Note: the PDK is modified. The flow below ran on ASAP7 with modified .lib files, in which the cells' delays, pin capacitances and power were randomly rescaled. The results are therefore not those of the original ASAP7. The other PDK files (.lef, .gds, wire RC) are unchanged.

`config.mk`:
```
export PLATFORM = asap7
export DESIGN_NAME = display_scanner
export DESIGN_NICKNAME = d
export VERILOG_FILES = /design/src/rtl/display_scanner.sv
export SDC_FILE = /design/constraint.sdc
export NUM_CORES = 1
export LEC_CHECK = 0
export ABC_AREA = 1
export BUFFER_PORTS_ARGS = -buffer_cell BUFx2_ASAP7_75t_R
export CAP_MARGIN = 20
export CORE_ASPECT_RATIO = 1.2
export CORE_MARGIN = 1
export CORE_UTILIZATION = 55
export CORNER = WC
export DETAILED_ROUTE_END_ITERATION = 10
export GPL_ROUTABILITY_DRIVEN = 0
export HOLD_SLACK_MARGIN = 12.0
export PLACE_DENSITY = 0.84
export SLEW_MARGIN = 20
export SYNTH_ARGS = -nofsm -noshare
export SYNTH_HDL_FRONTEND = slang
export SYNTH_SLANG_ARGS = --single-unit
export WC_NLDM_LIB_FILES = /design/modified/asap7sc7p5t_AO_RVT_SS_nldm_211120.lib /design/modified/asap7sc7p5t_INVBUF_RVT_SS_nldm_220122.lib /design/modified/asap7sc7p5t_OA_RVT_SS_nldm_211120.lib /design/modified/asap7sc7p5t_SIMPLE_RVT_SS_nldm_211120.lib /design/modified/asap7sc7p5t_SEQ_RVT_SS_nldm_220123.lib
```
`constraint.sdc`:
```
# times in ps, capacitances in fF
create_clock -name clk -period 685 [get_ports clk]
set_input_delay 68.5 -clock clk [delete_from_list [all_inputs] [get_ports clk]]
set_output_delay 68.5 -clock clk [all_outputs]
set_load 1 [all_outputs]
```
`src/rtl/display_scanner.sv`:
```
`default_nettype none
// ============================================================================
// Module   : display_scanner
// Brief    : Time-multiplexed BCD digit scanner with a double-buffered value,
//            anti-ghosting dead time and optional leading-zero blanking.
// Revision : 1.0 - initial release
// ============================================================================
module display_scanner #(
    parameter int DIGITS   = 4,
    parameter int PRESCALE = 1000,
    parameter int DEAD     = 16
) (
    input  logic                  clk,
    input  logic                  reset,
    input  logic [4*DIGITS-1:0]   value_in,
    input  logic                  load,
    input  logic                  blank_lz,
    output logic [3:0]            digit_code,
    output logic [DIGITS-1:0]     digit_enable,
    output logic                  frame_done
);

    localparam int CW = $clog2(PRESCALE);
    localparam int IW = (DIGITS > 1) ? $clog2(DIGITS) : 1;
    localparam logic [CW-1:0] c_CNT_LAST = CW'(PRESCALE - 1);
    localparam logic [IW-1:0] c_IDX_LAST = IW'(DIGITS - 1);

    logic [CW-1:0]         r_cnt;
    logic [IW-1:0]         r_idx;
    logic [4*DIGITS-1:0]   r_shadow;
    logic [4*DIGITS-1:0]   r_disp;
    logic [3:0]            r_code;
    logic [DIGITS-1:0]     r_en;
    logic                  r_frame;

    logic                  w_slot_end;
    logic                  w_boundary;
    logic [CW-1:0]         w_cnt_nxt;
    logic [IW-1:0]         w_idx_nxt;
    logic [4*DIGITS-1:0]   w_shadow_nxt;
    logic [4*DIGITS-1:0]   w_disp_nxt;
    logic [3:0]            w_nibble;
    logic                  w_upper_zero;
    logic [3:0]            w_code_nxt;
    logic                  w_dead;
    logic [DIGITS-1:0]     w_en_nxt;

    // Slot/frame counters; all outputs below are derived from next-state values
    always_comb begin
        w_slot_end   = (r_cnt == c_CNT_LAST);
        w_boundary   = w_slot_end && (r_idx == c_IDX_LAST);
        w_cnt_nxt    = w_slot_end ? '0 : r_cnt + CW'(1);
        if (!w_slot_end)
            w_idx_nxt = r_idx;
        else if (r_idx == c_IDX_LAST)
            w_idx_nxt = '0;
        else
            w_idx_nxt = r_idx + IW'(1);
        w_shadow_nxt = load ? value_in : r_shadow;
        w_disp_nxt   = w_boundary ? w_shadow_nxt : r_disp;
    end

    // Select the scanned nibble and detect whether it and all higher ones are zero
    always_comb begin
        w_nibble     = 4'h0;
        w_upper_zero = 1'b1;
        for (int i = 0; i < DIGITS; i++) begin
            if (IW'(i) == w_idx_nxt)
                w_nibble = w_disp_nxt[4*i +: 4];
            if ((i >= int'(w_idx_nxt)) && (w_disp_nxt[4*i +: 4] != 4'h0))
                w_upper_zero = 1'b0;
        end
        if (blank_lz && (w_idx_nxt != '0) && w_upper_zero)
            w_code_nxt = 4'hF;
        else
            w_code_nxt = w_nibble;
    end

    generate
        if (DEAD > 0) begin : g_dead
            assign w_dead = (w_cnt_nxt < CW'(DEAD));
        end else begin : g_no_dead
            assign w_dead = 1'b0;
        end
    endgenerate

    assign w_en_nxt = w_dead ? '0 : (DIGITS'(1) << w_idx_nxt);

    always_ff @(posedge clk or posedge reset) begin
        if (reset) begin
            r_cnt    <= '0;
            r_idx    <= '0;
            r_shadow <= '0;
            r_disp   <= '0;
            r_code   <= 4'h0;
            r_en     <= '0;
            r_frame  <= 1'b0;
        end else begin
            r_cnt    <= w_cnt_nxt;
            r_idx    <= w_idx_nxt;
            r_shadow <= w_shadow_nxt;
            r_disp   <= w_disp_nxt;
            r_code   <= w_code_nxt;
            r_en     <= w_en_nxt;
            r_frame  <= w_boundary;
        end
    end

    assign digit_code   = r_code;
    assign digit_enable = r_en;
    assign frame_done   = r_frame;

endmodule
`default_nettype wire

```
`asap7_excerpts/config.mk`:
```
# From asap7/config.mk (excerpt)
# A value set with ?= is a default, which the design's own settings replace.
export DONT_USE_CELLS          = *x1p*_ASAP7* *xp*_ASAP7*
export DONT_USE_CELLS          += SDF* ICG*
export IO_PLACER_H             ?= M4
export IO_PLACER_V             ?= M5
export MIN_ROUTING_LAYER       ?= M2
export MIN_CLK_ROUTING_LAYER   ?= M4
export MAX_ROUTING_LAYER       ?= M7
```
`asap7_excerpts/tech.lef`:
```
# From asap7/lef/asap7_tech_1x_201209.lef (excerpt)
LAYER M1
  TYPE ROUTING ;
  DIRECTION VERTICAL ;
  PITCH 0.036 ;
  WIDTH 0.018 ;
END M1
LAYER M2
  TYPE ROUTING ;
  DIRECTION HORIZONTAL ;
  WIDTH 0.018 ;
  PITCH 0.045 0.036 ;
END M2
LAYER M3
  TYPE ROUTING ;
  DIRECTION VERTICAL ;
  PITCH 0.036 ;
  WIDTH 0.018 ;
END M3
LAYER M4
  TYPE ROUTING ;
  DIRECTION HORIZONTAL ;
  PITCH 0.048 ;
  WIDTH 0.024 ;
END M4
LAYER M5
  TYPE ROUTING ;
  DIRECTION VERTICAL ;
  PITCH 0.048 ;
  WIDTH 0.024 ;
END M5
LAYER M6
  TYPE ROUTING ;
  DIRECTION HORIZONTAL ;
  PITCH 0.064 ;
  WIDTH 0.032 ;
END M6
LAYER M7
  TYPE ROUTING ;
  DIRECTION VERTICAL ;
  PITCH 0.064 ;
  WIDTH 0.032 ;
  TYPE ROUTING ;
  DIRECTION VERTICAL ;
END M7
# From asap7/lef/asap7sc7p5t_28_R_1x_220121a.lef (excerpt)
SITE asap7sc7p5t
  CLASS CORE ;
  SIZE 0.054 BY 0.270 ;
END asap7sc7p5t
```
`asap7_excerpts/setRC.tcl`:
```
# From asap7/setRC.tcl (excerpt)
# Resistance in kohm and capacitance in fF, per um of wire. Final timing uses extracted values instead.
set_layer_rc -layer M2 -resistance 4.62311E-02 -capacitance 1.84542E-01
set_layer_rc -layer M3 -resistance 3.63251E-02 -capacitance 1.53955E-01
set_layer_rc -layer M4 -resistance 2.03083E-02 -capacitance 1.89434E-01
set_layer_rc -layer M5 -resistance 1.93005E-02 -capacitance 1.71593E-01
set_layer_rc -layer M6 -resistance 1.18619E-02 -capacitance 1.76146E-01
set_layer_rc -layer M7 -resistance 1.25311E-02 -capacitance 1.47030E-01
set_wire_rc -signal -resistance 3.23151E-02 -capacitance 1.73323E-01
set_wire_rc -clock -resistance 5.13971E-02 -capacitance 1.44549E-01
```
`asap7_excerpts/modified/cells.lib`:
```
/* modified .lib (not the original values) */
/* Excerpt of the modified library that the flow read. It holds, for a selection of cell families,
   the type with the most instances after synthesis of the first run. It also covers part of the
   worst setup path after synthesis of the first run. Some of that path's arcs have their delay
   table, with only the index points near the path's slews and loads. The other tables are samples,
   cut to their first index points. All files have the units and conditions of the first. Everything
   else is left out. */
/* /design/modified/asap7sc7p5t_AO_RVT_SS_nldm_211120.lib (modified) */
library (asap7sc7p5t_AO_RVT_SS_nldm_211120) {
  delay_model : table_lookup;
  capacitive_load_unit (1,ff);
  leakage_power_unit : "1pW";
  time_unit : "1ps";
  voltage_unit : "1V";
  nom_voltage : 0.63;
  lu_table_template (delay_template_7x7_x1) {
    variable_1 : input_net_transition;
    variable_2 : total_output_net_capacitance;
  }
  cell (AO21x1_ASAP7_75t_R) {
    area : 0.08748;
    leakage_power () {
      value : 2377.4;
    }
    pin (Y) {
      direction : output;
      function : "(A1 * A2) + (B)";
      timing () {
        related_pin : "A1";
        timing_sense : positive_unate;
        timing_type : combinational;
        cell_rise (delay_template_7x7_x1) {
          index_1 ("5, 10, 20");
          index_2 ("0.72, 1.44");
          values ( \
            "29.6818, 35.9979", \
            "31.2007, 37.5205", \
            "34.1385, 40.417" \
          );
        }
      }
    }
    pin (A1) {
      direction : input;
      capacitance : 0.565957;
    }
    pin (A2) {
      direction : input;
      capacitance : 0.581077;
    }
    pin (B) {
      direction : input;
      capacitance : 0.582055;
    }
  }
}
/* /design/modified/asap7sc7p5t_INVBUF_RVT_SS_nldm_220122.lib (modified) */
library (asap7sc7p5t_INVBUF_RVT_SS_nldm_211120) {
  lu_table_template (delay_template_7x7_x1) {
    variable_1 : input_net_transition;
    variable_2 : total_output_net_capacitance;
  }
  cell (BUFx3_ASAP7_75t_R) {
    area : 0.08748;
    leakage_power () {
      value : 4752.47;
    }
    pin (Y) {
      direction : output;
      function : "A";
      timing () {
        related_pin : "A";
        timing_sense : positive_unate;
        timing_type : combinational;
        cell_rise (delay_template_7x7_x1) {
          index_1 ("40, 80, 160");
          index_2 ("5.76, 11.52");
          values ( \
            "48.7193, 62.6229", \
            "59.7564, 73.7662", \
            "75.2617, 89.2114" \
          );
        }
      }
    }
    pin (A) {
      direction : input;
      capacitance : 0.658232;
    }
  }
  cell (INVx1_ASAP7_75t_R) {
    area : 0.04374;
    leakage_power () {
      value : 1902.26;
    }
    pin (Y) {
      direction : output;
      function : "!A";
    }
    pin (A) {
      direction : input;
      capacitance : 0.677156;
    }
  }
  cell (INVx3_ASAP7_75t_R) {
    area : 0.0729;
    pin (Y) {
      direction : output;
      function : "!A";
      timing () {
        related_pin : "A";
        timing_sense : negative_unate;
        timing_type : combinational;
        cell_fall (delay_template_7x7_x1) {
          index_1 ("80, 160, 320");
          index_2 ("2.88, 5.76, 11.52");
          values ( \
            "38.6481, 52.9401, 73.4002", \
            "52.377, 72.3953, 101.369", \
            "70.7462, 98.4571, 139.374" \
          );
        }
      }
    }
    pin (A) {
      direction : input;
      capacitance : 1.92134;
    }
  }
}
/* /design/modified/asap7sc7p5t_OA_RVT_SS_nldm_211120.lib (modified) */
library (asap7sc7p5t_OA_RVT_SS_nldm_211120) {
  lu_table_template (delay_template_7x7_x1) {
    variable_1 : input_net_transition;
    variable_2 : total_output_net_capacitance;
  }
  power_lut_template (power_template_7x7_x1) {
    variable_1 : input_transition_time;
    variable_2 : total_output_net_capacitance;
  }
  cell (OAI21x1_ASAP7_75t_R) {
    area : 0.11664;
    leakage_power () {
      value : 4715.75;
    }
    pin (Y) {
      direction : output;
      function : "(!A1 * !A2) + (!B)";
      timing () {
        related_pin : "A2";
        timing_sense : negative_unate;
        timing_type : combinational;
        cell_fall (delay_template_7x7_x1) {
          index_1 ("20, 40, 80");
          index_2 ("0.72, 1.44");
          values ( \
            "12.6824, 15.5125", \
            "16.0527, 19.3197", \
            "20.9392, 25.1942" \
          );
        }
      }
      internal_power () {
        related_pin : "B";
        when : "(!A1 * A2)";
        rise_power (power_template_7x7_x1) {
          index_1 ("5, 10, 20");
          index_2 ("0.72, 1.44, 2.88");
          values ( \
            "0.338407, 0.342641, 0.346356", \
            "0.332392, 0.336617, 0.342607", \
            "0.32428, 0.329971, 0.333963" \
          );
        }
      }
    }
    pin (A1) {
      direction : input;
      capacitance : 0.915134;
    }
    pin (A2) {
      direction : input;
      capacitance : 0.778187;
    }
    pin (B) {
      direction : input;
      capacitance : 1.03913;
    }
  }
}
/* /design/modified/asap7sc7p5t_SIMPLE_RVT_SS_nldm_211120.lib (modified) */
library (asap7sc7p5t_SIMPLE_RVT_SS_nldm_211120) {
  lu_table_template (delay_template_7x7_x1) {
    variable_1 : input_net_transition;
    variable_2 : total_output_net_capacitance;
  }
  power_lut_template (power_template_7x7_x1) {
    variable_1 : input_transition_time;
    variable_2 : total_output_net_capacitance;
  }
  cell (AND2x2_ASAP7_75t_R) {
    area : 0.08748;
    leakage_power () {
      value : 5623.57;
    }
    pin (Y) {
      direction : output;
      function : "(A * B)";
      timing () {
        related_pin : "A";
        timing_sense : positive_unate;
        timing_type : combinational;
        cell_rise (delay_template_7x7_x1) {
          index_1 ("5, 10");
          index_2 ("1.44, 2.88");
          values ( \
            "43.064, 51.6988", \
            "45.2341, 53.8647" \
          );
        }
      }
    }
    pin (A) {
      direction : input;
      capacitance : 0.487771;
    }
    pin (B) {
      direction : input;
      capacitance : 0.534523;
    }
  }
  cell (NAND2x1_ASAP7_75t_R) {
    area : 0.08748;
    leakage_power () {
      value : 2457.96;
    }
    pin (Y) {
      direction : output;
      function : "(!A) + (!B)";
    }
    pin (A) {
      direction : input;
      capacitance : 0.924899;
    }
    pin (B) {
      direction : input;
      capacitance : 0.924444;
    }
  }
  cell (NAND3x1_ASAP7_75t_R) {
    area : 0.16038;
    pin (Y) {
      direction : output;
      function : "(!A) + (!B) + (!C)";
      timing () {
        related_pin : "B";
        timing_sense : negative_unate;
        timing_type : combinational;
        cell_fall (delay_template_7x7_x1) {
          index_1 ("40, 80");
          index_2 ("0.72, 1.44");
          values ( \
            "17.8212, 21.4557", \
            "22.0581, 26.8541" \
          );
        }
      }
    }
    pin (A) {
      direction : input;
      capacitance : 1.2053;
    }
    pin (B) {
      direction : input;
      capacitance : 1.17111;
    }
    pin (C) {
      direction : input;
      capacitance : 1.11928;
    }
  }
  cell (NOR2x1_ASAP7_75t_R) {
    area : 0.08748;
    leakage_power () {
      value : 2042.32;
    }
    pin (Y) {
      direction : output;
      function : "(!A * !B)";
      timing () {
        related_pin : "B";
        timing_sense : negative_unate;
        timing_type : combinational;
        cell_rise (delay_template_7x7_x1) {
          index_1 ("10, 20, 40, 80");
          index_2 ("0.72, 1.44");
          values ( \
            "14.4403, 19.5406", \
            "17.6698, 22.7344", \
            "21.9277, 28.7422", \
            "27.1954, 36.1581" \
          );
        }
      }
      internal_power () {
        related_pin : "B";
        rise_power (power_template_7x7_x1) {
          index_1 ("5, 10");
          index_2 ("0.72, 1.44");
          values ( \
            "0.225619, 0.228903", \
            "0.21957, 0.223509" \
          );
        }
      }
    }
    pin (A) {
      direction : input;
      capacitance : 1.02482;
    }
    pin (B) {
      direction : input;
      capacitance : 1.04166;
    }
  }
  cell (OR3x1_ASAP7_75t_R) {
    area : 0.08748;
    leakage_power () {
      value : 2583.74;
    }
    pin (Y) {
      direction : output;
      function : "(A) + (B) + (C)";
      timing () {
        related_pin : "A";
        timing_sense : positive_unate;
        timing_type : combinational;
        cell_rise (delay_template_7x7_x1) {
          index_1 ("5, 10");
          index_2 ("0.72, 1.44, 2.88");
          values ( \
            "21.7534, 27.2643, 37.8244", \
            "23.7255, 29.2635, 39.8733" \
          );
        }
      }
    }
    pin (A) {
      direction : input;
      capacitance : 0.642539;
    }
    pin (B) {
      direction : input;
      capacitance : 0.597757;
    }
    pin (C) {
      direction : input;
      capacitance : 0.598366;
    }
  }
  cell (TIEHIx1_ASAP7_75t_R) {
    area : 0.04374;
    leakage_power () {
      value : 2.60688;
    }
    pin (H) {
      direction : output;
      function : "1";
    }
  }
  cell (XOR2x2_ASAP7_75t_R) {
    area : 0.16038;
    leakage_power () {
      value : 7109.7;
    }
    pin (Y) {
      direction : output;
      function : "(A * !B) + (!A * B)";
      timing () {
        related_pin : "A";
        timing_sense : positive_unate;
        timing_type : combinational;
        when : "!B";
        cell_rise (delay_template_7x7_x1) {
          index_1 ("5, 10, 20");
          index_2 ("1.44, 2.88");
          values ( \
            "26.8892, 31.8592", \
            "28.0748, 33.0342", \
            "30.1173, 35.0765" \
          );
        }
      }
    }
    pin (A) {
      direction : input;
      capacitance : 1.03365;
    }
    pin (B) {
      direction : input;
      capacitance : 1.09941;
    }
  }
}
/* /design/modified/asap7sc7p5t_SEQ_RVT_SS_nldm_220123.lib (modified) */
library (asap7sc7p5t_SEQ_RVT_SS_nldm_220123) {
  lu_table_template (delay_template_7x7) {
    variable_1 : input_net_transition;
    variable_2 : total_output_net_capacitance;
  }
  power_lut_template (passive_power_template_7x1) {
    variable_1 : input_transition_time;
  }
  cell (DFFASRHQNx1_ASAP7_75t_R) {
    area : 0.37908;
    leakage_power () {
      value : 10851.9;
    }
    pin (QN) {
      direction : output;
      function : "IQN";
      timing () {
        related_pin : "CLK";
        timing_sense : non_unate;
        timing_type : rising_edge;
        cell_rise (delay_template_7x7) {
          index_1 ("5, 10, 20");
          index_2 ("1.44, 2.88, 5.76");
          values ( \
            "98.5794, 114.489, 140.82", \
            "100.77, 116.675, 143.005", \
            "105.167, 121.074, 147.404" \
          );
        }
      }
    }
    pin (CLK) {
      direction : input;
      capacitance : 0.533798;
      internal_power () {
        when : "(!D * !RESETN * !SETN * !QN)";
        rise_power (passive_power_template_7x1) {
          index_1 ("5, 10, 20");
          values ( \
            "0.341751, 0.339221, 0.335212" \
          );
        }
      }
    }
    pin (D) {
      direction : input;
      capacitance : 0.649208;
    }
    pin (RESETN) {
      direction : input;
      capacitance : 0.865951;
    }
    pin (SETN) {
      direction : input;
      capacitance : 1.26248;
    }
    ff (IQN,IQNN) {
      clear : "!SETN";
      clocked_on : "CLK";
      next_state : "!D";
      preset : "!RESETN";
    }
  }
}
```
Results with the modified .lib:
* Cells and area after synthesis of the first run, for the excerpt's cell types *
cells by type
  cell type         count  area of all instances (µm²)
  DFFASRHQNx1       53     20.091
  NOR2x1            37     3.237
  INVx1             36     1.575
  OAI21x1           35     4.082
  NAND2x1           19     1.662
  AO21x1            16     1.400
  NAND3x1           8      1.283
  XOR2x2            3      0.481
  BUFx3             3      0.262
  AND2x2            1      0.087
  OR3x1             1      0.087
  INVx3             1      0.073
  TIEHIx1           1      0.044
  other types (14)  43     5.832
  all cells         257    40.197

* Cell delays on the worst setup path before layout of the first run *
OpenSTA, ideal clock, no wires.

launch
  path type = register to register
  launch clock arrival = 0.0 ps

arc by arc
  cell type    timing arc  transitions   slew at the input (ps)  fanout  output load (fF)  arc delay (ps)
  DFFASRHQNx1  CLK -> QN   rise -> rise  0.0                     4       4.50              127.1
  INVx3        A -> Y      rise -> fall  99.1                    3       4.12              48.7
  NAND3x2      B -> Y      fall -> rise  53.1                    1       2.10              33.1
  NOR2x2       B -> Y      rise -> fall  45.6                    3       5.58              37.8
  NAND2x2      B -> Y      fall -> rise  41.5                    5       3.99              30.7
  BUFx3        A -> Y      rise -> rise  42.7                    10      7.88              54.6
  OAI21x1      A2 -> Y     rise -> fall  48.0                    1       1.04              18.6
  OAI21x1      B -> Y      fall -> rise  33.8                    3       2.65              21.1
  NAND3x1      B -> Y      rise -> fall  42.7                    1       1.04              19.8
  NOR2x1       B -> Y      fall -> rise  22.4                    1       0.92              19.7
  NAND2x1      B -> Y      rise -> fall  24.7                    4       3.11              23.9
  OAI21x1      A2 -> Y     fall -> rise  32.0                    1       0.65              17.7

at the end point
  data arrival time = 452.8 ps
  required time = 642.0 ps
  path slack = 189.3 ps

Results with the modified .lib:
==> results of run 1 <==
-- cells by family after synthesis --
| family | Yosys count | share of synthesized area, % |
|---|---|---|
| xor+xnor | 4 | 1.60 |
| other cells | 1 | 0.109 |
| buf+inv | 49 | 6.89 |
| compound gates | 69 | 19.3 |
| flops | 53 | 50.0 |
| simple gates | 81 | 22.2 |
-- where the power goes --
| part | leakage (nW) | internal, W | switching [W] |
|---|---|---|---|
| Clock | 17.1 | 0.0000156 | 0.0000261 |
| Sequential | 297 | 0.0000769 | 0.000000924 |
| Combinational | 731 | 0.00000831 | 0.00000775 |
-- stage by stage --
step | hold WS [ps] | cells | instance area, um^2 | util, % | power, W
2_1_floorplan | 89.7 | 309 | 42.5 | - | 0.0000896
6_report | 17.5 | 437 | 48.8 | 68.3 | 0.000137
3_3_place_gp | 110 | 398 | 45.8 | 64.1 | 0.0000926
5_1_grt | 13.3 | 437 | 48.8 | 68.3 | 0.000140
3_5_place_dp | 112 | 398 | 45.8 | 64.1 | 0.0000927
4_1_cts | 12.1 | 423 | 47.6 | 66.7 | 0.000135
-- cell usage after synthesis, drive strengths merged (3+ instances only) --
master / instances / area (um^2)
AO21: 16 / 1.40
AOI21: 6 / 0.700
BUF: 8 / 0.860
DFFASRHQN: 53 / 20.1
INV: 41 / 1.91
NAND2: 22 / 2.10
NAND3: 10 / 1.87
NOR2: 42 / 3.97
NOR3: 5 / 0.802
OA21: 6 / 0.612
OAI21: 35 / 4.08
OAI22: 5 / 0.729
XOR2: 3 / 0.481
-- flip-flops by register name (all words and copies together), names as in the netlist --
name / flops
digit_code: 4
r_idx: 2
r_cnt: 10
frame_done: 1
r_shadow: 16
digit_enable: 4
r_disp: 16
-- per-layer routing --
metal / part of all wire (%) / vias to the layer above
M7: 0 / -
M6: 0 / 0
M5: 3.2 / 0
M4: 7.2 / 23
M3: 57 / 130
M2: 33 / 1380
M1: - / 978
-- repair_timing --
item | 4_1_cts | 5_1_grt
hold buffers | 17 | 12
hold endpoints to repair | 49 | 11
endpoints found under the setup margin | 0 | 0
-- path summary, 6_finish.rpt --
path	startpoint	end	slack (ps)	cells after the start
worst min-delay path	value_in[11]	r_shadow[11]$_DFF_PP0_	17	3
worst max register to register	r_cnt[9]$_DFF_PP0_	digit_code[1]$_DFF_PP0_	114	10
worst max-delay path	r_cnt[9]$_DFF_PP0_	digit_code[1]$_DFF_PP0_	114	10
max in group asynchronous	reset	r_cnt[3]$_DFF_PP0_	442	4
worst min register to register	r_cnt[0]$_DFF_PP0_	r_cnt[0]$_DFF_PP0_	108	0
min in group asynchronous	reset	digit_code[2]$_DFF_PP0_	25	3
-- cell type report --
class / count / area [um^2] / area share, %
Sequential cell: 53 / 20.1 / 41.2
Multi-Input combinational cell: 154 / 17.3 / 35.5
Timing Repair Buffer: 60 / 4.52 / 9.27
Tie cell: 53 / 2.32 / 4.75
Tap cell: 68 / 1.98 / 4.07
Inverter: 41 / 1.95 / 4.01
Clock buffer: 6 / 0.437 / 0.897
Clock inverter: 2 / 0.175 / 0.359
-- critical path: cells and delay by family (launching register included) --
kind | cells | cell delay, ps
AO/OA/AOI/OAI | 3 | 65
buffers and inverters | 1 | 65
flip-flops | 1 | 151
AND/OR/NAND/NOR | 6 | 259
==> results_dict.tcl, run 1 <==
set metrics [dict create \
    synth_seq_cells 53 \
    globalRouteOverflowTotal 0 \
    ioPinCount 29 \
    clock_skew_ps 17.0 \
    hpwl_um 478 \
    layout-drive-gt1-share_pct 26.0 \
    cts_made_buffers 5 \
    crit_chain "INVx1, NAND3x2, NOR2x2, NAND3x2, NAND2x1, OAI21x1, NAND2x1, OAI21x1, NAND2x1, OAI21x1" \
    p_per_area_nw_per_um2 2800 \
    cp-end-kind "register" \
    synthCells 257 \
    avgSynthCellArea_um2 0.156 \
    netlist-cell-type-count 27 \
    grtUsagem3_pct 17.1 \
    row_count 34 \
    cp_max_fo 25 \
    hold_viol 0 \
    ctsResizeCount 0 \
    fill_cells 345 \
    syn-cell-area_um2 40.2 \
    ir_worst_vdd_mv 0.922 \
    drc 0 \
    cts_root_buf "BUFx2" \
    grt_max_degree 35 \
    diodes 0 \
    grtUsagem4_pct 1.40 \
    status "completed" \
    max_stage_delay_ps 151 \
    via_count 2511 \
    cts.clk_slew.worst_paths_ps 96 \
    vias_per_cell 5.75 \
    core_area_um2 71.4 \
    cts_buffer_depth 2 \
    cpMaxStageDelayCell "DFFASRHQNx1" \
    dieArea_um2 111 \
    layout_common_cells "BUFx2, DFFASRHQNx1, TIEHIx1, NOR2x1" \
    yosysSeqAreaShare_pct 50.0 \
    slew_violations 0 \
    setup_violations 0 \
    die_h_um 11.4 \
    numClockSinks 53 \
    relSlewSlack_pct 33.5 \
    m2_usage_pct 14.5 \
    leakage_nw 1040 \
    path_class "reg -> reg" \
    syn2layout_area_growth_pct 21.3 \
    wl_m2_um 215 \
    hp-class "in -> reg" \
    grt_pass1_vias 2318 \
    grt_pass1_wl_um 1040 \
    synth-warning-count 1 \
    grt_busiest_layer "M3" \
    cap_violations 0 \
    die_x_um 9.80 \
    postRouteAntennaNets 0 \
    fin_crit_sh_pct 83.3 \
    synthArstFlopShare_pct 100 \
    m4_length_um 47 \
    worstPathArrival_ps 647 \
    post-place-ws_ps 123 \
    required_ps 762 \
    timing.final.ws_setup_ps 114 \
    fin_crit_ps 571 \
    h-tree-depth 2 \
    cts_setup_buffers 0 \
    drt_iter0_markers 54 \
    layout_commonest_cell "BUFx2" \
    crit_path_start_kind "register" \
    yosys_most_used_dff "DFFASRHQNx1" \
    track_usage_pct 7.35 \
    nets 388 \
    setup_tns_ps 0 \
    routedWlPerCell_um 1.50 \
    initial_core_util_pct 56.3 \
    drt-pass1-iter-count 4 \
    worstSkewPairLatency_ps 106 \
    rsz0062_at_grt "no" \
    tightest_slew_ps 213 \
    fmax_mhz 1750 \
    routed_wl_um 657 \
    io_buffers 28 \
    wl_m3_um 372 \
    cts_tree "built" \
]
(Power assumes the default switching activity.)
==> run 2, diff against run 1 <==
Settings changed: ABC_AREA 1 to 0, CORE_UTILIZATION 55 to 54, PLACE_DENSITY 0.84 to 0.86.
Clock period 685 ps to 490 ps, I/O delays scaled along.
Results with the modified .lib:
==> run 2 against run 1 <==
Against the previous run: the run now ends with negative setup slack unresolved; critical path type unchanged; via count grew 23%; total power up 47%; first-iteration DRC count up 17%; register-to-register slack got worse by 250 ps; non-clock buffer count is 67 higher; clock-buffer cell count decreased by 1; core utilization rose by 5.9 points; sequential share of layout area is 5.1 points lower; worst hold slack improved by 2.6 ps; worst setup slack worse by 250 ps; die area is 3.4% higher; global-route usage grew 1.4 points.
==> results_dict.tcl, run 2 <==
set metrics [dict create \
    grt_busiest_layer "M3" \
    routedWlPerCell_um 1.61 \
    timing.final.ws_setup_ps -131 \
    m2_usage_pct 18.3 \
    h-tree-depth 2 \
    cts.clk_slew.worst_paths_ps 99 \
    core_area_um2 75.0 \
    initial_core_util_pct 54.8 \
    cts_tree "built" \
    numClockSinks 53 \
    cp_max_fo 5 \
    status "complete, but fails checks" \
    ir_worst_vdd_mv 1.37 \
    place_area_um2 51.5 \
    required_ps 569 \
    clock_skew_ps 17.9 \
    ioPinCount 29 \
    grt_pass1_vias 2931 \
    cts_root_buf "BUFx2" \
    layout_commonest_cell "BUFx2" \
    syn2layout_area_growth_pct 35.4 \
    drt-pass1-iter-count 3 \
    final_area_um2 55.7 \
    netlist.area_leader.share_pct 48.8 \
    post-place-ws_ps -112 \
    die_x_um 9.97 \
    yosysSeqAreaShare_pct 48.8 \
    hp-class "in -> reg" \
    netlist_top_cells_area "DFFASRHQNx1, AO21x1, NOR2x1" \
    crit_path_start_kind "register" \
    rrSetupSlack_ps -131 \
    synth_seq_cells 53 \
    track_usage_pct 8.74 \
    io_buffers 28 \
    diodes 0 \
    netlist-cell-type-count 33 \
    routed_wl_um 818 \
    wl_m2_um 273 \
    grt_pass1_wl_um 1320 \
    fin_crit_ps 621 \
    grtUsagem3_pct 19.5 \
    layout_common_cells "BUFx2, DFFASRHQNx1, TIEHIx1, NOR2x1, INVx1" \
    die_h_um 11.6 \
    fin_cells 507 \
    dieArea_um2 115 \
    synthArstFlopShare_pct 100 \
    rsz0062_at_grt "yes" \
    cp-end-kind "register" \
    worstSkewPairLatency_ps 113 \
    p_per_area_nw_per_um2 3600 \
    dpl.cell_count 463 \
    synth_top_area_cell "DFFASRHQNx1" \
    vias_per_cell 6.11 \
    via_count 3096 \
    synthCells 264 \
    grt_max_degree 35 \
    cts_made_buffers 5 \
    violations "negative setup slack" \
    row_count 35 \
    grtUsagem4_pct 2.23 \
    yosys_most_used_dff "DFFASRHQNx1" \
    hold_viol 0 \
    drt_iter0_markers 63 \
    setup_violations 27 \
    avgSynthCellArea_um2 0.156 \
    cts_buffer_depth 2 \
    m4_length_um 75 \
    netlist_top_cells_count "DFFASRHQNx1, INVx1, AO21x1" \
    tightest_slew_ps 208 \
    yosysMostFrequentCell "DFFASRHQNx1" \
    leakage_nw 1350 \
    synth-warning-count 1 \
    relSlewSlack_pct 34.9 \
    drc 0 \
    syn-cell-area_um2 41.1 \
    reg_top3 "r_disp x16, r_shadow x16, r_cnt x10" \
    nets 456 \
    slew_violations 0 \
    globalRouteOverflowTotal 0 \
    fmax_mhz 1610 \
    cap_violations 0 \
    wl_m3_um 445 \
    hpwl_um 575 \
    fin_crit_sh_pct 127 \
    layout-drive-gt1-share_pct 46.7 \
    worstPathArrival_ps 700 \
    path_class "reg -> reg" \
    postRouteAntennaNets 0 \
]
run 2: final timing paths:
check                                         start                        end  depth (start not counted)
worst max-delay path             r_cnt[0]$_DFF_PP0_    digit_code[2]$_DFF_PP0_                          6
worst min-delay path                   value_in[13]     r_shadow[13]$_DFF_PP0_                          4
worst max register to register   r_cnt[0]$_DFF_PP0_    digit_code[2]$_DFF_PP0_                          6
worst min register to register  r_disp[5]$_DFF_PP0_        r_disp[5]$_DFF_PP0_                          2
max in group asynchronous                     reset  digit_enable[0]$_DFF_PP0_                          5
min in group asynchronous                     reset         r_cnt[6]$_DFF_PP0_                          4
run 2: area by class of cell:
cell class | count | area [um^2]
well taps | 70 | 2.04
tie cells | 53 | 2.32
inverters | 30 | 1.40
repair buffers | 127 | 10.1
clock inverters | 3 | 0.321
flip-flops and latches | 53 | 20.1
fillers | 318 | 19.3
clock buffers | 5 | 0.365
multi-input cells | 166 | 19.1
run 2: where the power goes:
| part | internal (W) | total [W] | switching, W | leakage [nW] |
|---|---|---|---|---|
| logic | 0.0000147 | 0.0000275 | 0.0000118 | 1030 |
| registers | 0.000108 | 0.000109 | 0.00000132 | 297 |
| clock network | 0.0000232 | 0.0000640 | 0.0000407 | 23.1 |
| total | 0.000146 | 0.000201 | 0.0000538 | 1350 |
run 2: critical path, stage by stage, from the launching register on:
cell and delay (ps):
DFFASRHQNx1 149, OR3x1 79, OR5x1 114, OR5x1 94, AOI22x1 36, AO31x2 59
AO211x2 61
run 2: repair_timing:
action / in CTS / in global routing
pin swaps: 16 / 6
cloned: 1 / 1
hold endpoints to repair: 49 / 4
setup buffers: 9 / 2
endpoints found under the setup margin: 26 / 28
hold buffers: 20 / 4
resized for setup: 18 / 12
run 2: logic make-up (layout without fill, tap and decap cells):
logic type	after synthesis	in the layout	share of synthesized area [%]
xor gates and xnor gates	4	4	1.56
other	1	53	0.106
AOI/OAI and AO/OA	70	70	21.5
buffers and inverters	45	165	6.17
and+or+nand+nor	91	92	21.8
DFF	53	53	48.8
run 2: routing by layer:
metal	part of all wire [%]	vias up
M1	-	1189
M2	33	1707
M3	54	175
M4	9.2	25
M5	2.9	0
M6	0	0
M7	0	-
run 2: per-stage QoR:
step / setup TNS (ps) / utilization, % / hold slack, ps / total power, W
after detailed placement: -1407 / 68.6 / 102 / 0.000135
after floorplan: -1132 / - / 68.4 / 0.000125
after global placement: -1265 / 68.6 / 102 / 0.000135
after CTS: -1021 / 73.1 / 14.3 / 0.000199
after global routing: -1489 / 74.3 / 11.2 / 0.000205
final: -1282 / 74.3 / 20.1 / 0.000201
==> run 3, diff against run 2 <==
Settings changed: CORE_MARGIN 1 to 1.2, GPL_TIMING_DRIVEN from default to 0.
Results with the modified .lib:
==> run 3 against run 2 <==
Against the previous run: the run still ends with negative setup slack unresolved; via count up 0.94%; core utilization grew 2.8 points; die area rose by 7.6%; highest routed layer unchanged.
==> results_dict.tcl, run 3 (synthesized netlist as in run 2, its figures left out) <==
set metrics [dict create \
    cts_buffer_depth 2 \
    cp-endpoint "digit_enable[1]$_DFF_PP0_" \
    grt_pass1_wl_um 1450 \
    cp_max_fo 5 \
    hp-class "in -> reg" \
    drc 0 \
    required_ps 561 \
    violations "negative setup slack" \
    setup_tns_ps -1582 \
    status "complete, but fails checks" \
    numClockSinks 53 \
    hpwl_um 556 \
    path_class "reg -> reg" \
    vias_per_cell 6.25 \
    max_stage_delay_ps 150 \
    layout-drive-gt1-share_pct 46.1 \
    layout_common_cells "BUFx2, DFFASRHQNx1, TIEHIx1, INVx1, NOR2x1" \
    cts_made_buffers 5 \
    crit_path_frequent_cell "BUFx3" \
    slew_violations 0 \
    cp-end-kind "register" \
    crit_path_start_kind "register" \
    setup_violations 27 \
    cts_root_buf "BUFx2" \
    ioPinCount 29 \
    cts_tree "built" \
    grt_max_degree 25 \
    die_h_um 12.0 \
    postRouteAntennaNets 0 \
    timing.rr.start "r_cnt[1]$_DFF_PP0_" \
    rsz0062_at_grt "yes" \
    dieArea_um2 124 \
    diodes 0 \
    fin_crit_sh_pct 127 \
    final_area_um2 55.8 \
    drt_iter0_markers 38 \
    core_area_um2 72.4 \
    fin_cells 500 \
    post-place-ws_ps -152 \
    track_usage_pct 8.96 \
    io_buffers 28 \
    leakage_nw 1380 \
    ir_worst_vdd_mv 1.33 \
    reg_top3 "r_disp x16, r_shadow x16, r_cnt x10" \
    dpl.cell_count 414 \
    place_area_um2 48.2 \
    fin_crit_ps 622 \
    clock_skew_ps 13.8 \
    initial_core_util_pct 56.8 \
    nets 451 \
    globalRouteOverflowTotal 0 \
    routed_wl_um 887 \
    cts.clk_slew.worst_paths_ps 94 \
    r2r-end "digit_enable[1]$_DFF_PP0_" \
    row_count 34 \
    grt_pass1_vias 3106 \
    cp-startpoint "r_cnt[1]$_DFF_PP0_" \
    tightest_slew_ps 117 \
    cpMaxStageDelayCell "DFFASRHQNx1" \
    via_count 3125 \
    reg2reg_depth 8 \
    relSlewSlack_pct 63.4 \
    hold_viol 0 \
    fmax_mhz 1610 \
    worstSkewPairLatency_ps 104 \
    h-tree-depth 2 \
    p_per_area_nw_per_um2 3440 \
    die_x_um 10.4 \
    drt-pass1-iter-count 3 \
    routedWlPerCell_um 1.77 \
    syn2layout_area_growth_pct 35.5 \
    cap_violations 0 \
    timing.final.ws_setup_ps -132 \
    worstPathArrival_ps 692 \
    layout_commonest_cell "BUFx2" \
    crit_chain "BUFx3, OR5x1, BUFx3, OR2x2, XOR2x2, AO21x1, OR4x1, AND3x2" \
    rrSetupSlack_ps -132 \
]
-- run 3: cell count changes in the layout (fill, tap and decap cells not counted), sizes merged --
cell  change
BUF       -4
NOR2      -1
-- run 3: layer usage --
| layer | GRT usage, % | wire length, um | up-vias |
|---|---|---|---|
| M1 | - | - | 1178 |
| M2 | 17.4 | 286 | 1713 |
| M3 | 21.9 | 508 | 214 |
| M4 | 2.31 | 77 | 20 |
| M5 | 1.41 | 15 | 0 |
| M6 | 0 | 0 | 0 |
| M7 | 0 | 0 | - |
-- run 3: power by group --
group          switching, W  internal (W)   total, W
Sequential       0.00000143      0.000107   0.000109
Combinational     0.0000118     0.0000145  0.0000273
Clock             0.0000363     0.0000193  0.0000556
Total             0.0000495      0.000141   0.000192
-- run 3: per-stage QoR --
step / total power, W / hold WS, ps / util, %
2_1_floorplan: 0.000125 / 68.4 / -
3_3_place_gp: 0.000130 / 97.8 / 65.8
3_5_place_dp: 0.000132 / 78.5 / 66.6
4_1_cts: 0.000191 / 18.0 / 76.1
5_1_grt: 0.000196 / 18.0 / 77.1
6_report: 0.000192 / 23.5 / 77.1
-- run 3: cell type report --
type	count	area, um^2
sequential	53	20.1
multi-input combinational	165	18.9
fill	296	16.6
timing repair buffer	109	9.00
tie	53	2.32
tap	68	1.98
buffer	14	1.56
inverter	30	1.39
clock buffer	5	0.365
clock inverter	3	0.204
-- run 3: what timing repair did --
| action | 4_1_cts | 5_1_grt |
|---|---|---|
| pin swaps | 22 | 8 |
| setup endpoints to repair | 27 | 28 |
| endpoints found under the hold margin | 78 | 0 |
| gates resized for setup | 26 | 4 |
| hold buffers | 37 | 0 |
| setup buffers | 35 | 8 |
-- run 3: how the worst min path moves through the flow --
stage                  from                endpoint  depth (start not counted)
3_3_place_gp    value_in[7]   r_shadow[7]$_DFF_PP0_                          2
3_5_place_dp          reset      r_cnt[8]$_DFF_PP0_                          2
6_report        value_in[7]   r_shadow[7]$_DFF_PP0_                          4
2_1_floorplan  value_in[13]  r_shadow[13]$_DFF_PP0_                          1
4_1_cts                load  r_shadow[13]$_DFF_PP0_                          4
5_1_grt         value_in[7]   r_shadow[7]$_DFF_PP0_                          4
-- run 3: critical path, delay by kind of cell (launching register included) --
| kind | cells | cell delay, ps |
|---|---|---|
| flip-flops | 1 | 150 |
| buffers and inverters | 2 | 95 |
| AO/OA/AOI/OAI | 1 | 35 |
| XOR/XNOR | 1 | 45 |
| AND/OR/NAND/NOR | 4 | 263 |
